[src/rtl/lfsr_prng_stream.sv]
// lfsr_prng_stream
//   Seedable Fibonacci LFSR that produces one OUT_WIDTH-bit word per clock
//   behind a valid/ready output handshake. Each generated word advances the
//   LFSR by STEP single-bit shifts, fully unrolled into one combinational
//   stage. An all-zero state (from a zero seed or from the advance itself)
//   is replaced by DEFAULT_SEED, and lockup pulses for one cycle.
//
// Ports
//   clk        rising-edge clock
//   resetn     synchronous active-low reset
//   enable     allows word generation while running
//   seed_valid seed offer; always accepted (seed_ready is tied high)
//   seed_ready constant 1
//   seed       new LFSR state
//   out_valid  out_data holds an unconsumed word
//   out_ready  consumer accepts the word
//   out_data   generated word (low OUT_WIDTH bits of the advanced state)
//   word_count output handshakes since the last seed or reset (wraps)
//   lockup     one-cycle pulse when the zero state was replaced
//   running    FSM is in RUN
module lfsr_prng_stream #(
    parameter int                    LFSR_WIDTH   = 32,
    parameter logic [LFSR_WIDTH-1:0] TAPS         = LFSR_WIDTH'(32'h8020_0003),
    parameter int                    STEP         = 8,
    parameter int                    OUT_WIDTH    = 16,
    parameter logic [LFSR_WIDTH-1:0] DEFAULT_SEED = LFSR_WIDTH'(1),
    parameter int                    CNT_WIDTH    = 32
) (
    input  logic                  clk,
    input  logic                  resetn,
    input  logic                  enable,
    input  logic                  seed_valid,
    output logic                  seed_ready,
    input  logic [LFSR_WIDTH-1:0] seed,
    output logic                  out_valid,
    input  logic                  out_ready,
    output logic [OUT_WIDTH-1:0]  out_data,
    output logic [CNT_WIDTH-1:0]  word_count,
    output logic                  lockup,
    output logic                  running
);

    typedef enum logic {IDLE, RUN} fsm_t;

    fsm_t                  fsm;
    logic [LFSR_WIDTH-1:0] state;
    logic [LFSR_WIDTH-1:0] nxt;
    logic                  fire;
    logic                  hs;

    // STEP shift-left steps with XOR-of-taps feedback into bit 0.
    function automatic logic [LFSR_WIDTH-1:0] advance(input logic [LFSR_WIDTH-1:0] s);
        logic [LFSR_WIDTH-1:0] t;
        t = s;
        for (int i = 0; i < STEP; i++) begin
            t = {t[LFSR_WIDTH-2:0], ^(t & TAPS)};
        end
        return t;
    endfunction

    assign nxt        = advance(state);
    assign seed_ready = 1'b1;
    assign running    = (fsm == RUN);
    assign hs         = out_valid & out_ready;
    // A seed this cycle pre-empts generation; a stalled word is never overwritten.
    assign fire       = (fsm == RUN) & enable & ~seed_valid & (~out_valid | out_ready);

    always_ff @(posedge clk) begin
        if (!resetn) begin
            fsm        <= IDLE;
            state      <= DEFAULT_SEED;
            out_valid  <= 1'b0;
            out_data   <= '0;
            word_count <= '0;
            lockup     <= 1'b0;
        end else begin
            lockup <= 1'b0;
            if (seed_valid) begin
                // Any handshake in this cycle still completes, but the count restarts.
                fsm        <= RUN;
                out_valid  <= 1'b0;
                word_count <= '0;
                if (seed == '0) begin
                    state  <= DEFAULT_SEED;
                    lockup <= 1'b1;
                end else begin
                    state  <= seed;
                end
            end else begin
                if (hs) begin
                    word_count <= word_count + CNT_WIDTH'(1);
                end
                if (fire) begin
                    out_valid <= 1'b1;
                    if (nxt == '0) begin
                        state    <= DEFAULT_SEED;
                        out_data <= DEFAULT_SEED[OUT_WIDTH-1:0];
                        lockup   <= 1'b1;
                    end else begin
                        state    <= nxt;
                        out_data <= nxt[OUT_WIDTH-1:0];
                    end
                end else if (hs) begin
                    out_valid <= 1'b0;
                end
            end
        end
    end

endmodule
[config.mk]
export PLATFORM = ihp-sg13g2
export DESIGN_NAME = lfsr_prng_stream
export DESIGN_NICKNAME = d
export VERILOG_FILES = /design/src/rtl/lfsr_prng_stream.sv
export SDC_FILE = /design/constraint.sdc
export NUM_CORES = 1
export LEC_CHECK = 0
export BUFFER_PORTS_ARGS = -buffer_cell sg13g2_buf_2
export CORE_MARGIN = 24
export CORE_UTILIZATION = 48
export DETAILED_ROUTE_END_ITERATION = 8
export HOLD_SLACK_MARGIN = 0.03
export PLACE_DENSITY = 0.84
export SLEW_MARGIN = 20
export SYNTH_ARGS = -nofsm -noshare
export SYNTH_HDL_FRONTEND = slang
export SYNTH_SLANG_ARGS = --single-unit
export TNS_END_PERCENT = 100
[constraint.sdc]
create_clock -name clk -period 1.5 [get_ports clk]
set_clock_uncertainty 0.1 [all_clocks]
set_input_delay 0.075 -clock clk [delete_from_list [all_inputs] [get_ports clk]]
set_output_delay 0.075 -clock clk [all_outputs]
set_load 0.01 [all_outputs]
[ihp-sg13g2_excerpts/config.mk]
# Excerpt of ihp-sg13g2/config.mk
# The design's config.mk overrides what is set with ?=.
export DONT_USE_CELLS += \
sg13g2_lgcp_1 \
sg13g2_sighold \
sg13g2_slgcp_1 \
sg13g2_dfrbp_2
export IO_PLACER_V ?= Metal2
export IO_PLACER_H ?= Metal3
export CORE_MARGIN ?= 17.5
export PLACE_DENSITY ?= 0.65
export MIN_ROUTING_LAYER    ?= Metal2
export MAX_ROUTING_LAYER    ?= Metal5
[ihp-sg13g2_excerpts/tech.lef]
# Excerpt of ihp-sg13g2/lef/sg13g2_tech.lef
LAYER Metal2
  TYPE ROUTING ;
  DIRECTION VERTICAL ;
  PITCH 0.48 ;
  WIDTH 0.20 ;
END Metal2
LAYER Metal3
  TYPE ROUTING ;
  DIRECTION HORIZONTAL ;
  PITCH 0.42 ;
  WIDTH 0.20 ;
END Metal3
LAYER Metal4
  TYPE ROUTING ;
  DIRECTION VERTICAL ;
  PITCH 0.48 ;
  WIDTH 0.20 ;
END Metal4
LAYER Metal5
  TYPE ROUTING ;
  DIRECTION HORIZONTAL ;
  PITCH 0.42 ;
  WIDTH 0.20 ;
END Metal5
# Excerpt of ihp-sg13g2/lef/sg13g2_stdcell.lef
SITE CoreSite
  CLASS CORE ;
  SIZE 0.48 BY 3.78 ;
END CoreSite
[ihp-sg13g2_excerpts/setRC.tcl]
# Excerpt of ihp-sg13g2/setRC.tcl
# Resistance in kohm and capacitance in pF, per um of wire. Final timing uses extracted values instead.
set_layer_rc -layer Metal2 -resistance 2.53519E-03 -capacitance 1.69121E-04
set_layer_rc -layer Metal3 -resistance 1.54329E-03 -capacitance 1.82832E-04
set_layer_rc -layer Metal4 -resistance 6.31424E-04 -capacitance 1.66454E-04
set_layer_rc -layer Metal5 -resistance 6.84051E-04 -capacitance 8.57431E-05
set_wire_rc -signal -resistance 2.07259E-03 -capacitance 1.73072E-04
set_wire_rc -clock -resistance 2.48603E-03 -capacitance 1.44812E-04
[ihp-sg13g2_excerpts/cells.lib]
/* Excerpt of the cell library that the flow read, with its values unchanged. It holds, for a
   selection of cell families, the type with the most total area after synthesis (run 1). Some cells
   of the worst setup path after layout (run 1) are included. Delay tables are given for some arcs
   of that path. The other tables are samples, cut to their first index points. Everything else is
   left out. */
/* ihp-sg13g2/lib/sg13g2_stdcell_typ_1p20V_25C.lib */
library (sg13g2_stdcell_typ_1p20V_25C) {
  delay_model : table_lookup;
  capacitive_load_unit (1,pf);
  leakage_power_unit : "1pW";
  time_unit : "1ns";
  voltage_unit : "1V";
  nom_temperature : 25;
  nom_voltage : 1.2;
  operating_conditions (sg13g2_stdcell_typ_1p20V_25C) {
    process : 1;
    temperature : 25;
    voltage : 1.2;
  }
  lu_table_template (TIMING_DELAY_7x7ds1) {
    variable_1 : input_net_transition;
    variable_2 : total_output_net_capacitance;
  }
  power_lut_template (passive_POWER_7x1ds1) {
    variable_1 : input_transition_time;
  }
  cell (sg13g2_a21oi_1) {
    area : 9.072;
    cell_leakage_power : 114.477;
    pin (Y) {
      direction : "output";
      function : "!((A1*A2)+B1)";
      max_capacitance : 0.3;
    }
    pin (A1) {
      direction : "input";
      capacitance : 0.00301392;
      rise_capacitance : 0.00298592;
      fall_capacitance : 0.00304192;
    }
    pin (A2) {
      direction : "input";
      capacitance : 0.00304949;
      rise_capacitance : 0.00309582;
      fall_capacitance : 0.00300316;
    }
    pin (B1) {
      direction : "input";
      capacitance : 0.00287829;
      rise_capacitance : 0.0029488;
      fall_capacitance : 0.00280779;
    }
  }
  cell (sg13g2_buf_1) {
    area : 7.2576;
    pin (X) {
      direction : "output";
      function : "A";
      max_capacitance : 0.3;
      timing () {
        related_pin : "A";
        timing_sense : positive_unate;
        timing_type : combinational;
        cell_rise (TIMING_DELAY_7x7ds1) {
          index_1 ("0.0186, 0.0966, 0.174, 0.3294, 0.6408, 1.263, 2.5074");
          index_2 ("0.001, 0.0234, 0.039, 0.0648, 0.108, 0.18, 0.3");
          values ( \
            "0.0497009, 0.115315, 0.158891, 0.230819, 0.350969, 0.551218, 0.884669", \
            "0.0829743, 0.149228, 0.192875, 0.26469, 0.385024, 0.585176, 0.91895", \
            "0.103788, 0.170779, 0.214343, 0.286279, 0.406452, 0.606907, 0.940268", \
            "0.132908, 0.202704, 0.246186, 0.317797, 0.437829, 0.63809, 0.971759", \
            "0.172056, 0.249008, 0.292117, 0.363637, 0.483223, 0.683356, 1.01661", \
            "0.224761, 0.315172, 0.358203, 0.429152, 0.5489, 0.747993, 1.08054", \
            "0.295565, 0.406667, 0.45348, 0.525325, 0.64542, 0.845755, 1.1786" \
          );
        }
      }
    }
    pin (A) {
      direction : "input";
      capacitance : 0.00226339;
      rise_capacitance : 0.00229273;
      fall_capacitance : 0.00223405;
    }
  }
  cell (sg13g2_dfrbpq_1) {
    area : 48.9888;
    cell_leakage_power : 510.516;
    pin (Q) {
      direction : "output";
      function : "IQ";
      max_capacitance : 0.3;
      timing () {
        related_pin : "CLK";
        timing_sense : non_unate;
        timing_type : rising_edge;
        cell_rise (TIMING_DELAY_7x7ds1) {
          index_1 ("0.0186, 0.0966, 0.174, 0.3294, 0.6408, 1.263, 2.5074");
          index_2 ("0.001, 0.0234, 0.039, 0.0648, 0.108, 0.18, 0.3");
          values ( \
            "0.156312, 0.221556, 0.264872, 0.336742, 0.456284, 0.655461, 0.98727", \
            "0.193883, 0.259702, 0.303134, 0.374646, 0.494267, 0.693571, 1.02603", \
            "0.219552, 0.28525, 0.328671, 0.400172, 0.519756, 0.718981, 1.05283", \
            "0.258003, 0.323679, 0.367198, 0.438686, 0.558207, 0.75734, 1.0894", \
            "0.313349, 0.378983, 0.422406, 0.494019, 0.613563, 0.812697, 1.14462", \
            "0.389671, 0.455303, 0.498808, 0.570266, 0.689911, 0.889149, 1.22102", \
            "0.492522, 0.55849, 0.601935, 0.673454, 0.793027, 0.992345, 1.32417" \
          );
        }
      }
    }
    pin (CLK) {
      direction : "input";
      capacitance : 0.00276968;
      rise_capacitance : 0.00296935;
      fall_capacitance : 0.00253673;
      internal_power () {
        rise_power (passive_POWER_7x1ds1) {
          index_1 ("0.0186, 0.0966");
          values ( \
            "0.0110468, 0.0106605" \
          );
        }
      }
    }
    pin (D) {
      direction : "input";
      capacitance : 0.00141962;
      rise_capacitance : 0.00140953;
      fall_capacitance : 0.00142972;
    }
    pin (RESET_B) {
      direction : "input";
      capacitance : 0.00508666;
      rise_capacitance : 0.00509659;
      fall_capacitance : 0.00507838;
    }
    ff (IQ,IQN) {
      clear : "RESET_B'";
      clocked_on : "CLK";
      next_state : "D";
    }
  }
  cell (sg13g2_nand2_1) {
    area : 7.2576;
    cell_leakage_power : 81.2456;
    pin (Y) {
      direction : "output";
      function : "!(A*B)";
      max_capacitance : 0.3;
    }
    pin (A) {
      direction : "input";
      capacitance : 0.00288593;
      rise_capacitance : 0.00292764;
      fall_capacitance : 0.00284422;
    }
    pin (B) {
      direction : "input";
      capacitance : 0.00297812;
      rise_capacitance : 0.00309603;
      fall_capacitance : 0.0028602;
    }
  }
  cell (sg13g2_nand4_1) {
    area : 10.8864;
    pin (Y) {
      direction : "output";
      function : "!(A*B*C*D)";
      max_capacitance : 0.3;
      timing () {
        related_pin : "A";
        timing_sense : negative_unate;
        timing_type : combinational;
        cell_fall (TIMING_DELAY_7x7ds1) {
          index_1 ("0.0186, 0.0966, 0.174, 0.3294, 0.6408, 1.263, 2.5074");
          index_2 ("0.001, 0.0234, 0.039, 0.0648, 0.108, 0.18, 0.3");
          values ( \
            "0.0571422, 0.23621, 0.358715, 0.560983, 0.899797, 1.46363, 2.40448", \
            "0.0832838, 0.269501, 0.392465, 0.595222, 0.934148, 1.49842, 2.43911", \
            "0.101703, 0.302745, 0.426483, 0.629321, 0.968394, 1.53301, 2.47339", \
            "0.128065, 0.362824, 0.492718, 0.69756, 1.03638, 1.60097, 2.54196", \
            "0.166688, 0.458366, 0.607765, 0.829731, 1.17673, 1.74079, 2.68016", \
            "0.222943, 0.598115, 0.783269, 1.04512, 1.43144, 2.02012, 2.9652", \
            "0.306275, 0.798252, 1.03454, 1.36326, 1.83016, 2.50546, 3.51282" \
          );
        }
      }
    }
    pin (A) {
      direction : "input";
      capacitance : 0.00287103;
      rise_capacitance : 0.00290247;
      fall_capacitance : 0.00283958;
    }
    pin (B) {
      direction : "input";
      capacitance : 0.00301034;
      rise_capacitance : 0.00310698;
      fall_capacitance : 0.00291369;
    }
    pin (C) {
      direction : "input";
      capacitance : 0.00302907;
      rise_capacitance : 0.00313842;
      fall_capacitance : 0.00291972;
    }
    pin (D) {
      direction : "input";
      capacitance : 0.00299934;
      rise_capacitance : 0.00312127;
      fall_capacitance : 0.00287742;
    }
  }
  cell (sg13g2_nor2_1) {
    area : 7.2576;
    cell_leakage_power : 82.9235;
    pin (Y) {
      direction : "output";
      function : "!(A+B)";
      max_capacitance : 0.3;
    }
    pin (A) {
      direction : "input";
      capacitance : 0.00304068;
      rise_capacitance : 0.00301218;
      fall_capacitance : 0.00306918;
    }
    pin (B) {
      direction : "input";
      capacitance : 0.00291906;
      rise_capacitance : 0.00299277;
      fall_capacitance : 0.00284534;
    }
  }
}
; ---- Cells and area after synthesis (run 1), for the excerpt's cell types
[synth_cell_usage]
columns = cell, count, total_area_um2
row1 = dfrbpq_1, 83, 4066.1
row2 = nand2_1, 90, 653.2
row3 = a21oi_1, 65, 589.7
row4 = nor2_1, 74, 537.1
row5 = buf_1, 28, 203.2
row6 = nand4_1, 12, 130.6
row7 = types not in the excerpt (21), 143, 1663.8
row8 = all cells, 495, 7843.6

; ---- Worst setup path after layout (run 1), arc by arc
; With extracted wires. A load is pins plus wire; the timer also models wire resistance, so a delay can differ from the table's value at that load.
[layout_launch]
path_kind = reg2reg
launch_clock_arrival_ns = 0.3332
[layout_arcs]
columns = cell, arc, edge_in_out, wire_delay_in_ns, input_transition_ns, fanout, load_cap_pF, arc_delay_ns, t_out_ns
row1 = dfrbpq_1, CLK to Q, rise to rise, 0.0000, 0.0341, 2, 0.0102, 0.1905, 0.5236
row2 = xor2_1, A to X, rise to rise, 0.0001, 0.0507, 2, 0.0139, 0.1637, 0.6874
row3 = xnor2_1, A to Y, rise to rise, 0.0002, 0.1384, 2, 0.0130, 0.1674, 0.8550
row4 = xnor2_1, A to Y, rise to rise, 0.0002, 0.1394, 3, 0.0176, 0.1971, 1.0523
row5 = buf_1, A to X, rise to rise, 0.0001, 0.1799, 1, 0.0085, 0.1274, 1.1797
row6 = xnor2_1, B to Y, rise to rise, 0.0001, 0.0480, 2, 0.0118, 0.1235, 1.3033
row7 = and4_1, B to X, rise to rise, 0.0002, 0.1284, 1, 0.0101, 0.2007, 1.5042
row8 = nand4_1, A to Y, rise to fall, 0.0002, 0.0648, 1, 0.0066, 0.1183, 1.6227
row9 = a21oi_1, A2 to Y, fall to rise, 0.0001, 0.1243, 1, 0.0091, 0.1402, 1.7629
[layout_path_end]
t_arrival_ns = 1.7631
required_ns = 1.5941
path_slack_ns = -0.1689

==> impl_results.md, run 1 <==
* Failing checks: max-fanout violations, negative setup slack
* Worst-skew pair later-pin latency at 340 ps
* Fin util at 0.688
* YS warnings at 1
* Xor/xnor cell area share of the yosys netlist at 0.0999
* Worst setup EP type: flop
* Filler Cell Count at 716
* Largest net degree at the start of global routing at 17
* Highest clock rate at 599 MHz
* Critical path data arrival time at 1760 ps
* Ant diodes at 0
* Clk root buf: buf_4
* CTS buffer count at 17
* Min Tclk post-route at 1670 ps
* CTS Sinks at 83
* Largest family of logic cells by synthesized area: simple AND/OR/NAND/NOR gates
* LEAKAGE at 0.386 uW
* Fraction of layout cells with a size suffix above 1 at 0.183
* Worst Hold Depth at 2
* Yosys reg bits at 83
* Row cnt at 33
* CP startpoint kind: flop
* Chip width at 176 um
* Number of max-cap violations at 0
* Post-route ant nets at 0
* Worst hold-check path type: flop to flop
* GRT Residual Overflow at 0
* Flop-to-flop setup slack at -170 ps
* Bufs on Longest Clock Path at 2
* Multiplexer share of the synthesized area at 0.00231
* WL/cell at 25.2 um
* Worst Path Buf+Inv at 1
* Setup-failing EPs final at 16
* N_taps at 0
* # nets final at 822
* Setup TNS at -1700 ps
* CP dominant cell by count: xnor2_1
* R2r endpoint: lockup
* Final worst slack at -169 ps
* H-tree depth at 4
* Hold_sp: out_data[11]
* Status: complete, but fails checks
* Multi-input logic area at 3560 um2
* Max VDD drop at 8780 uV
* Die Area at 30900 um2
* Compound-Gate Fraction of Synth Area at 0.0946
* Fin cells at 798
* FF-to-FF Start: state[19]
* Vias in the first global route at 4401
* Syn_area_per_cell at 15.8 um2
* Initial DRC count at 293
* Unrepaired setup endpoints after global routing: true
* Hold Fails Final Rpt at 0
* Worst slew pin tran at 255 ps
* WP data required at 1590 ps
* Inst Count DP at 706
* Vias per std cell at 5.62
* CTS tree: built
* Placer Congestion at 0.560
* PwrDens at 489 nW/um2
* Mapped Cells at 495
* Max-fanout violation count at 1
* DRC viols at 0
* Slowest stage cell, crit path: xnor2_1
* Crit Path Class: flop to flop
* Boundary Pins at 89
* Final worst-path cycle share at 1.11
* Sequential share of the synthesized area at 0.518
* Clock transition at path regs at 30 ps
* Relative slew margins at 0.898
* Max Slew Vio Count at 0
* Initial antenna violation count at 0
* Core footprint at 15900 um2
* Final WL at 20100 um
* Via count at 4481
* Starting Density at 0.492
* Critical path's top delay family: XOR/XNOR gates
* Dpl hpwl at 14500 um
* # port buffers at 87
* Area share of and/or/nand/nor cells after synthesis at 0.246
* Worst path max stage delay at 200 ps
* Worst path cell trace: xor2_1, xnor2_1, xnor2_1, buf_1, xnor2_1, and4_1, nand4_1, a21oi_1
* Tot GR Track Use at 0.0874
* First-pass GRT wire length at 30500 um
* Pre-antenna DRT Iters at 5
* Worst hold path endpoint: out_data[11]
* Mapped cell area at 7840 um2
* Yosys cell types at 27
* Die Ht at 176 um
* Worst r2r path cells at 8
* Pre-CTS WS at -79.6 ps
* Max FO, Critical Path at 3
* Reg area at 4080 um2
* Area Growth Syn to Fin at 39.7%
[cells in the mapped netlist]
master    instances  area share
nand2_1          90       0.083
dfrbpq_1         83        0.52
nor2_1           74       0.068
a21oi_1          65       0.075
xnor2_1          31       0.057
buf_1            28       0.026
xor2_1           23       0.043
nor4_1           14       0.019
o21ai_1          14       0.016
nand4_1          12       0.017
nand2b_1         10       0.012
inv_1             9      0.0062
nand3_1           9       0.010
nor3_1            7      0.0081
and2_1            4      0.0046
nor2b_1           4      0.0046
and3_1            3      0.0049
and4_1            3      0.0056
or4_1             3      0.0056
buf_2             2      0.0023
a221oi_1          1      0.0019
a22oi_1           1      0.0014
buf_8             1      0.0030
mux2_1            1      0.0023
nor3_2            1      0.0021
or2_1             1      0.0012
tiehi             1     0.00093
[placed cells by master (no fill, tap or decap), drive strengths merged]
cell type	instances
inv	22
nor2	74
nor3	8
nand2b	10
tiehi	84
xnor2	31
nand3	9
o21ai	14
and3	3
dlygate4sd3	40
or4	3
buf	198
and4	3
nor4	14
a22oi	1
a221oi	1
nand2	90
or2	1
a21oi	65
xor2	23
mux2	1
and2	4
nor2b	4
dfrbpq	83
nand4	12
[worst min-delay path, stage by stage, from the launching register on]
cell and delay (ps):
dfrbpq_1 180, nand2_1 30, a21oi_1 50
[cell type report]
type,instances,share of cell area
flip-flops and latches,83,0.373
multi-input cells,371,0.325
repair buffers,219,0.199
tie cells,84,0.0556
clock buffers,19,0.0371
clock inverters,13,0.00646
inverters,9,0.00447
[through the flow]
| step | instance area (um2) | total power [uW] | hold WS [ps] |
|---|---|---|---|
| 2_1_floorplan | 8460 | 3460 | 84.9 |
| 3_3_place_gp | 9560 | 3670 | 148 |
| 3_5_place_dp | 9560 | 3690 | 151 |
| 4_1_cts | 10800 | 5220 | 181 |
| 5_1_grt | 11000 | 5520 | 185 |
| 6_report | 11000 | 5350 | 199 |
[power breakdown]
part           switching [uW]  internal [uW]
logic                     405            371
registers                40.2           3080
clock network             610            845
[state kept, by name (all words and copies together), names as in the netlist]
signal,count
lockup,1
state,32
word_count,32
out_valid,1
out_data,16
running,1
[worst max-delay path by stage]
stage | startpoint | to | slack, ps | depth (start not counted)
4_1_cts | word_count[8] | word_count[30] | -70 | 7
3_3_place_gp | word_count[9] | word_count[25] | -40 | 8
2_1_floorplan | word_count[9] | word_count[27] | -30 | 7
3_5_place_dp | word_count[9] | word_count[25] | -80 | 8
6_report | state[19] | lockup | -170 | 8
5_1_grt | state[19] | state[3] | -230 | 8
[cells by family after synthesis]
group,count (synthesis)
other,1
buffers and inverters,40
DFF,83
xor gates and xnor gates,54
and+or+nand+nor,235
muxes,1
AOI/OAI and AO/OA,81
[routing by layer]
metal | track usage | wire length (um) | vias up
Metal5 | 0 | 54 | -
Metal1 | - | - | 2220
Metal3 | 0.126 | 7910 | 269
Metal2 | 0.231 | 10600 | 1984
Metal4 | 0.00538 | 1580 | 8
[what timing repair did]
action / 4_1_cts / 5_1_grt
hold buffers: 40 / 0
pin swaps: 13 / 27
hold endpoints to repair: 48 / 0
endpoints found under the setup margin: 14 / 25
setup buffers: 4 / 16
gates resized for setup: 9 / 15
(Power assumes the default switching activity.)
==> run 2: changes to the inputs <==
--- a/config.mk
+++ b/config.mk
@@ -10,2 +10,3 @@
 export CORE_UTILIZATION = 48
+export CTS_CLUSTER_SIZE = 5
 export DETAILED_ROUTE_END_ITERATION = 8
==> constraint.sdc (replaced) <==
create_clock -name clk -period 1.5 [get_ports clk]
set_clock_uncertainty 0.1 [all_clocks]
set_input_delay 0.15 -clock clk [delete_from_list [all_inputs] [get_ports clk]]
set_output_delay 0.15 -clock clk [all_outputs]
set_load 0.01 [all_outputs]
==> impl_results.md, run 2 (synthesis results as in run 1) <==
* Max VDD drop at 12300 uV (+40%)
* DRC viols at 0 (unchanged)
* Flop-to-flop setup slack at -110 ps (+60 ps)
* Worst hold-check path type: input port to flop
* Boundary Pins at 89 (unchanged)
* Bufs on Longest Clock Path at 2 (unchanged)
* PwrDens at 478 nW/um2 (-2.2%)
* Tot GR Track Use at 0.0808 (-0.00662)
* Status: complete, but fails checks
* Setup TNS at -695 ps (+1010 ps)
* # nets final at 824 (+0.24%)
* Via count at 4380 (-2.3%)
* Die Ht at 176 um (unchanged)
* Multi-input logic area at 3560 um2 (about the same)
* Dpl hpwl at 14000 um (-3.5%)
* Max FO, Critical Path at 6 (+3)
* CTS buffer count at 17 (unchanged)
* Max Slew Vio Count at 0 (unchanged)
* Ant diodes at 0 (unchanged)
* WHS at 72.2 ps (-126 ps)
* Hold Fails Final Rpt at 0 (unchanged)
* Biggest regs: state x32, word_count x32, out_data x16
* LEAKAGE at 0.380 uW (-1.5%)
* Worst setup EP type: flop
* Final worst-path cycle share at 1.07 (-0.0386)
* Starting Density at 0.492 (unchanged)
* Setup-failing EPs final at 11 (-5)
* Filler Cell Count at 740 (+3.4%)
* CTS tree: built
* Worst path max stage delay at 220 ps (+20 ps)
* CTS Sinks at 83 (unchanged)
* Pre-antenna DRT Iters at 4 (-1)
* Row cnt at 33 (unchanged)
* Worst path cell trace: nand4_1, or4_1, or4_1, nor3_2, buf_1, nand2_2, xor2_1, nor2_1
* Number of max-cap violations at 0 (unchanged)
* # port buffers at 87 (unchanged)
* Post-route ant nets at 0 (unchanged)
* WL/cell at 23.9 um (-5.3%)
* Initial antenna violation count at 0 (unchanged)
* CP startpoint kind: flop
* Largest net degree at the start of global routing at 17 (unchanged)
* Failing checks: max-fanout violations, negative setup slack
* Commonest non-fill, non-tap cell in the layout: buf_2
* H-tree depth at 4 (unchanged)
* Worst-skew pair later-pin latency at 350 ps (about the same)
* Unrepaired setup endpoints after global routing: true
* Vias in the first global route at 4189 (-4.8%)
* Area Growth Syn to Fin at 40.6%
* Crit Path Class: flop to flop
* Worst slew pin tran at 248 ps (-6.65 ps)
* CP dominant cell by count: or4_1
* Most frequent cells in the layout: buf_2 (92), nand2_1 (87), buf_1 (85), tiehi (84), dfrbpq_1 (74)
* WP data required at 1610 ps (+20 ps)
* Fraction of layout cells with a size suffix above 1 at 0.178 (-0.00546)
* N_taps at 0 (unchanged)
* Core footprint at 15900 um2 (unchanged)
* Max-fanout violation count at 1 (unchanged)
* Clk root buf: buf_4
* Final WL at 19100 um (-5.1%)
* Placer Congestion at 0.558 (-0.43%)
* Final worst slack at -111 ps (+57.9 ps)
* Initial DRC count at 321 (+9.6%)
* Reg area at 4080 um2 (about the same)
* GRT Residual Overflow at 0 (unchanged)
* Highest clock rate at 621 MHz (+3.6%)
* Die Area at 30900 um2 (unchanged)
* Relative slew margins at 0.901 (+0.00265)
* Clock transition at path regs at 40 ps (about the same)
* Min Tclk post-route at 1610 ps (-57.9 ps)
* Slowest stage cell, crit path: or4_1
* Chip width at 176 um (unchanged)
* Vias per std cell at 5.48 (-2.5%)
* Critical path data arrival time at 1720 ps (-40 ps)
* First-pass GRT wire length at 28100 um (-7.8%)
[run 2: cell count changes in the layout (fill, tap and decap cells not counted), moves of 2 or more]
cell / change
buf_2: -10
buf_1: +9
buf_8: +3
dlygate4sd3_1: -2
[run 2: layout make-up]
cell class / count / area share
Sequential cell: 83 / 0.370
Multi-Input combinational cell: 371 / 0.323
Timing Repair Buffer: 221 / 0.204
Tie cell: 84 / 0.0553
Clock buffer: 19 / 0.0368
Clock inverter: 13 / 0.00642
Inverter: 9 / 0.00444
[run 2: timing repair]
item | 4_1_cts | 5_1_grt
hold endpoints to repair | 41 | 0
gates resized for setup | 3 | 17
setup buffers | 7 | 16
pin swaps | 9 | 24
endpoints found under the setup margin | 16 | 22
hold buffers | 38 | 0
[run 2: final timing paths]
| path | startpoint | end | cells past startpoint |
|---|---|---|---|
| setup / recovery | word_count[14] | word_count[25] | 8 |
| hold / removal | seed_valid | state[0] | 4 |
| setup reg to reg | word_count[14] | word_count[25] | 8 |
| hold reg to reg | out_data[11] | out_data[11] | 2 |
[run 2: critical path, delay by kind of cell, from the launching register on]
kind                      cells  cell delay, ps
and+or+nand+nor               6             950
buffers and inverters         1             130
DFF                           1             210
xor gates and xnor gates      1             100
[run 2: per-stage QoR]
step                      cells  instance area, um2  total power, uW   util  worst slack (ps)
after global placement      708                9670             3680  0.607             -41.5
after detailed placement    708                9670             3700  0.607             -97.2
after CTS                   785               10800             5250  0.681             -18.7
after global routing        800               11000             5450  0.693              -173
final                       800               11000             5270  0.693              -111
after floorplan             578                8460             3460      -             -30.9
[run 2: per-layer routing]
| metal | up-vias | share of wire | routed length [um] | track usage |
|---|---|---|---|---|
| Metal5 | - | 0.0025 | 48 | 0 |
| Metal4 | 5 | 0.055 | 1050 | 0.000291 |
| Metal2 | 1977 | 0.54 | 10400 | 0.214 |
| Metal3 | 173 | 0.40 | 7640 | 0.119 |
| Metal1 | 2225 | - | - | - |
[run 2: report_power, final]
group	total (uW)	internal, uW	switching [uW]
clock	1460	846	614
sequential	3120	3080	38.9
combinational	692	322	369
==> run 3: changes to the inputs <==
--- a/constraint.sdc
+++ b/constraint.sdc
@@ -4,2 +4,2 @@
 set_output_delay 0.15 -clock clk [all_outputs]
-set_load 0.01 [all_outputs]
+set_load 0.1 [all_outputs]
==> impl_results.md, run 3 (synthesis results as in run 1) <==
* Status: complete, but fails checks
* Failing checks: max-fanout violations, negative setup slack
* Max VDD drop at 12300 uV (about the same)
* Multi-input logic area at 3530 um2 (-0.97%)
* Largest net degree at the start of global routing at 17 (unchanged)
* Row cnt at 33 (unchanged)
* Part of the power in the clock network at 0.271 (-0.006)
* Worst setup EP type: flop
* Clk root buf: buf_4
* Internal Power at 4270 uW (+0.58%)
* Crit Path Class: flop to flop
* Final worst slack at -91.6 ps (+19.4 ps)
* First-pass GRT wire length at 28400 um (+1.1%)
* Highest clock rate at 628 MHz (+1.2%)
* Final WL at 18800 um (-1.6%)
* Initial DRC count at 220 (-31%)
* Post-DP Area at 9620 um2 (-0.51%)
* CTS buffer count at 17 (unchanged)
* Worst slew pin tran at 278 ps (+30.1 ps)
* Max-fanout violation count at 1 (unchanged)
* Reg area at 4090 um2 (+0.22%)
* Worst hold-check path type: input port to flop
* WL/cell at 23.5 um (-1.6%)
* Tot GR Track Use at 0.0812 (+0.000382)
* DRC viols at 0 (unchanged)
* Filler Cell Count at 742 (+0.27%)
* Commonest non-fill, non-tap cell in the layout: buf_2
* Post-route cell area at 10900 um2 (-1.4%)
* N_taps at 0 (unchanged)
* Clock transition at path regs at 40 ps (about the same)
* # nets final at 824 (unchanged)
* Boundary Pins at 89 (unchanged)
* Area Growth Syn to Fin at 38.7%
* PwrDens at 492 nW/um2 (+2.9%)
* LEAKAGE at 0.387 uW (+1.8%)
* Via count at 4255 (-2.9%)
* # port buffers at 87 (unchanged)
* Sequential Power Share at 0.583 (-0.009)
* Max Slew Vio Count at 0 (unchanged)
* GRT Residual Overflow at 0 (unchanged)
* Placer Congestion at 0.565 (+1.3%)
* Pre-antenna DRT Iters at 4 (unchanged)
* CTS Sinks at 83 (unchanged)
* Unrepaired setup endpoints after global routing: true
* Bufs on Longest Clock Path at 2 (unchanged)
* Max FO, Critical Path at 6 (unchanged)
* Starting Density at 0.492 (unchanged)
* Min Tclk post-route at 1590 ps (-19.4 ps)
* Logic pwr share at 0.146 (+0.015)
* Chip width at 176 um (unchanged)
* Ant diodes at 0 (unchanged)
* CTS tree: built
* Post-route ant nets at 0 (unchanged)
* Hold Fails Final Rpt at 0 (unchanged)
* WHS at 73.6 ps (+1.43 ps)
* Vias per std cell at 5.32 (-2.9%)
* WP data required at 1610 ps (about the same)
* Relative slew margins at 0.889 (-0.0120)
* Most frequent cells in the layout: buf_2 (97), buf_1 (90), nand2_1 (88), tiehi (84), nor2_1 (72)
* Setup-failing EPs final at 10 (-1)
* Core footprint at 15900 um2 (unchanged)
* Initial antenna violation count at 0 (unchanged)
* Fraction of layout cells with a size suffix above 1 at 0.174 (-0.00375)
* H-tree depth at 4 (unchanged)
* Worst-skew pair later-pin latency at 330 ps (-20 ps)
* Biggest regs: state x32, word_count x32, out_data x16
* Critical path data arrival time at 1700 ps (-20 ps)
* CP startpoint kind: flop
* Number of max-cap violations at 0 (unchanged)
* Dpl hpwl at 14200 um (+1.8%)
* Die Area at 30900 um2 (unchanged)
* Final worst-path cycle share at 1.06 (-0.0129)
* Sw Share at 0.201 (+0.00673)
* Die Ht at 176 um (unchanged)
* Vias in the first global route at 4169 (-0.48%)
* Switching pwr at 1070 uW (+4.9%)
## run 3: final cells by class
class	count	area share
clock inverters	13	0.00651
multi-input cells	371	0.324
inverters	9	0.00450
clock buffers	19	0.0374
flip-flops and latches	83	0.376
repair buffers	221	0.195
tie cells	84	0.0561
## run 3: through the flow
stage | TNS [ps] | worst slack [ps] | instances | util | power [uW]
floorplan | -2690 | -322 | 578 | - | 3520
global placement | -70.5 | -24.9 | 714 | 0.604 | 3720
detailed placement | -750 | -112 | 714 | 0.604 | 3740
CTS | -119 | -45.9 | 787 | 0.674 | 5270
global route | -928 | -159 | 800 | 0.683 | 5540
finish | -324 | -91.6 | 800 | 0.683 | 5350
## run 3: path summary, 6_finish.rpt
| kind | cells past startpoint | slack (ps) | to | start |
|---|---|---|---|---|
| max | 7 | -90 | word_count[30] | word_count[15] |
| min reg2reg | 2 | 200 | out_data[5] | out_data[5] |
| min | 4 | 70 | state[0] | seed[0] |
| max reg2reg | 7 | -90 | word_count[30] | word_count[15] |
## run 3: worst max-delay path, stage by stage (launching register included)
cell and delay, ps:
dfrbpq_2 180, nand4_1 170, or4_1 210, or4_1 220
nor3_2 170, nand4_1 210, xor2_1 150, nor2_1 60
## run 3: what timing repair did
item	CTS	global route
cloned	0	0
gates resized for setup	5	10
endpoints found under the setup margin	13	23
hold buffers	34	0
pin swaps	13	19
endpoints found under the hold margin	41	0
setup buffers	7	13
## run 3: layer usage
layer / GRT usage / wire (um) / up-vias
Metal5: 0 / 18 / -
Metal4: 0.000145 / 894 / 3
Metal2: 0.219 / 10400 / 1901
Metal3: 0.118 / 7510 / 125
Metal1: - / - / 2226
## run 3: power by group through the flow
stage	Sequential (uW)	Clock (uW)	Combinational [uW]
2_1_floorplan	3210	0	319
3_3_place_gp	3150	0	577
3_5_place_dp	3150	0	595
4_1_cts	3120	1480	674
5_1_grt	3120	1580	837
6_report	3120	1450	778
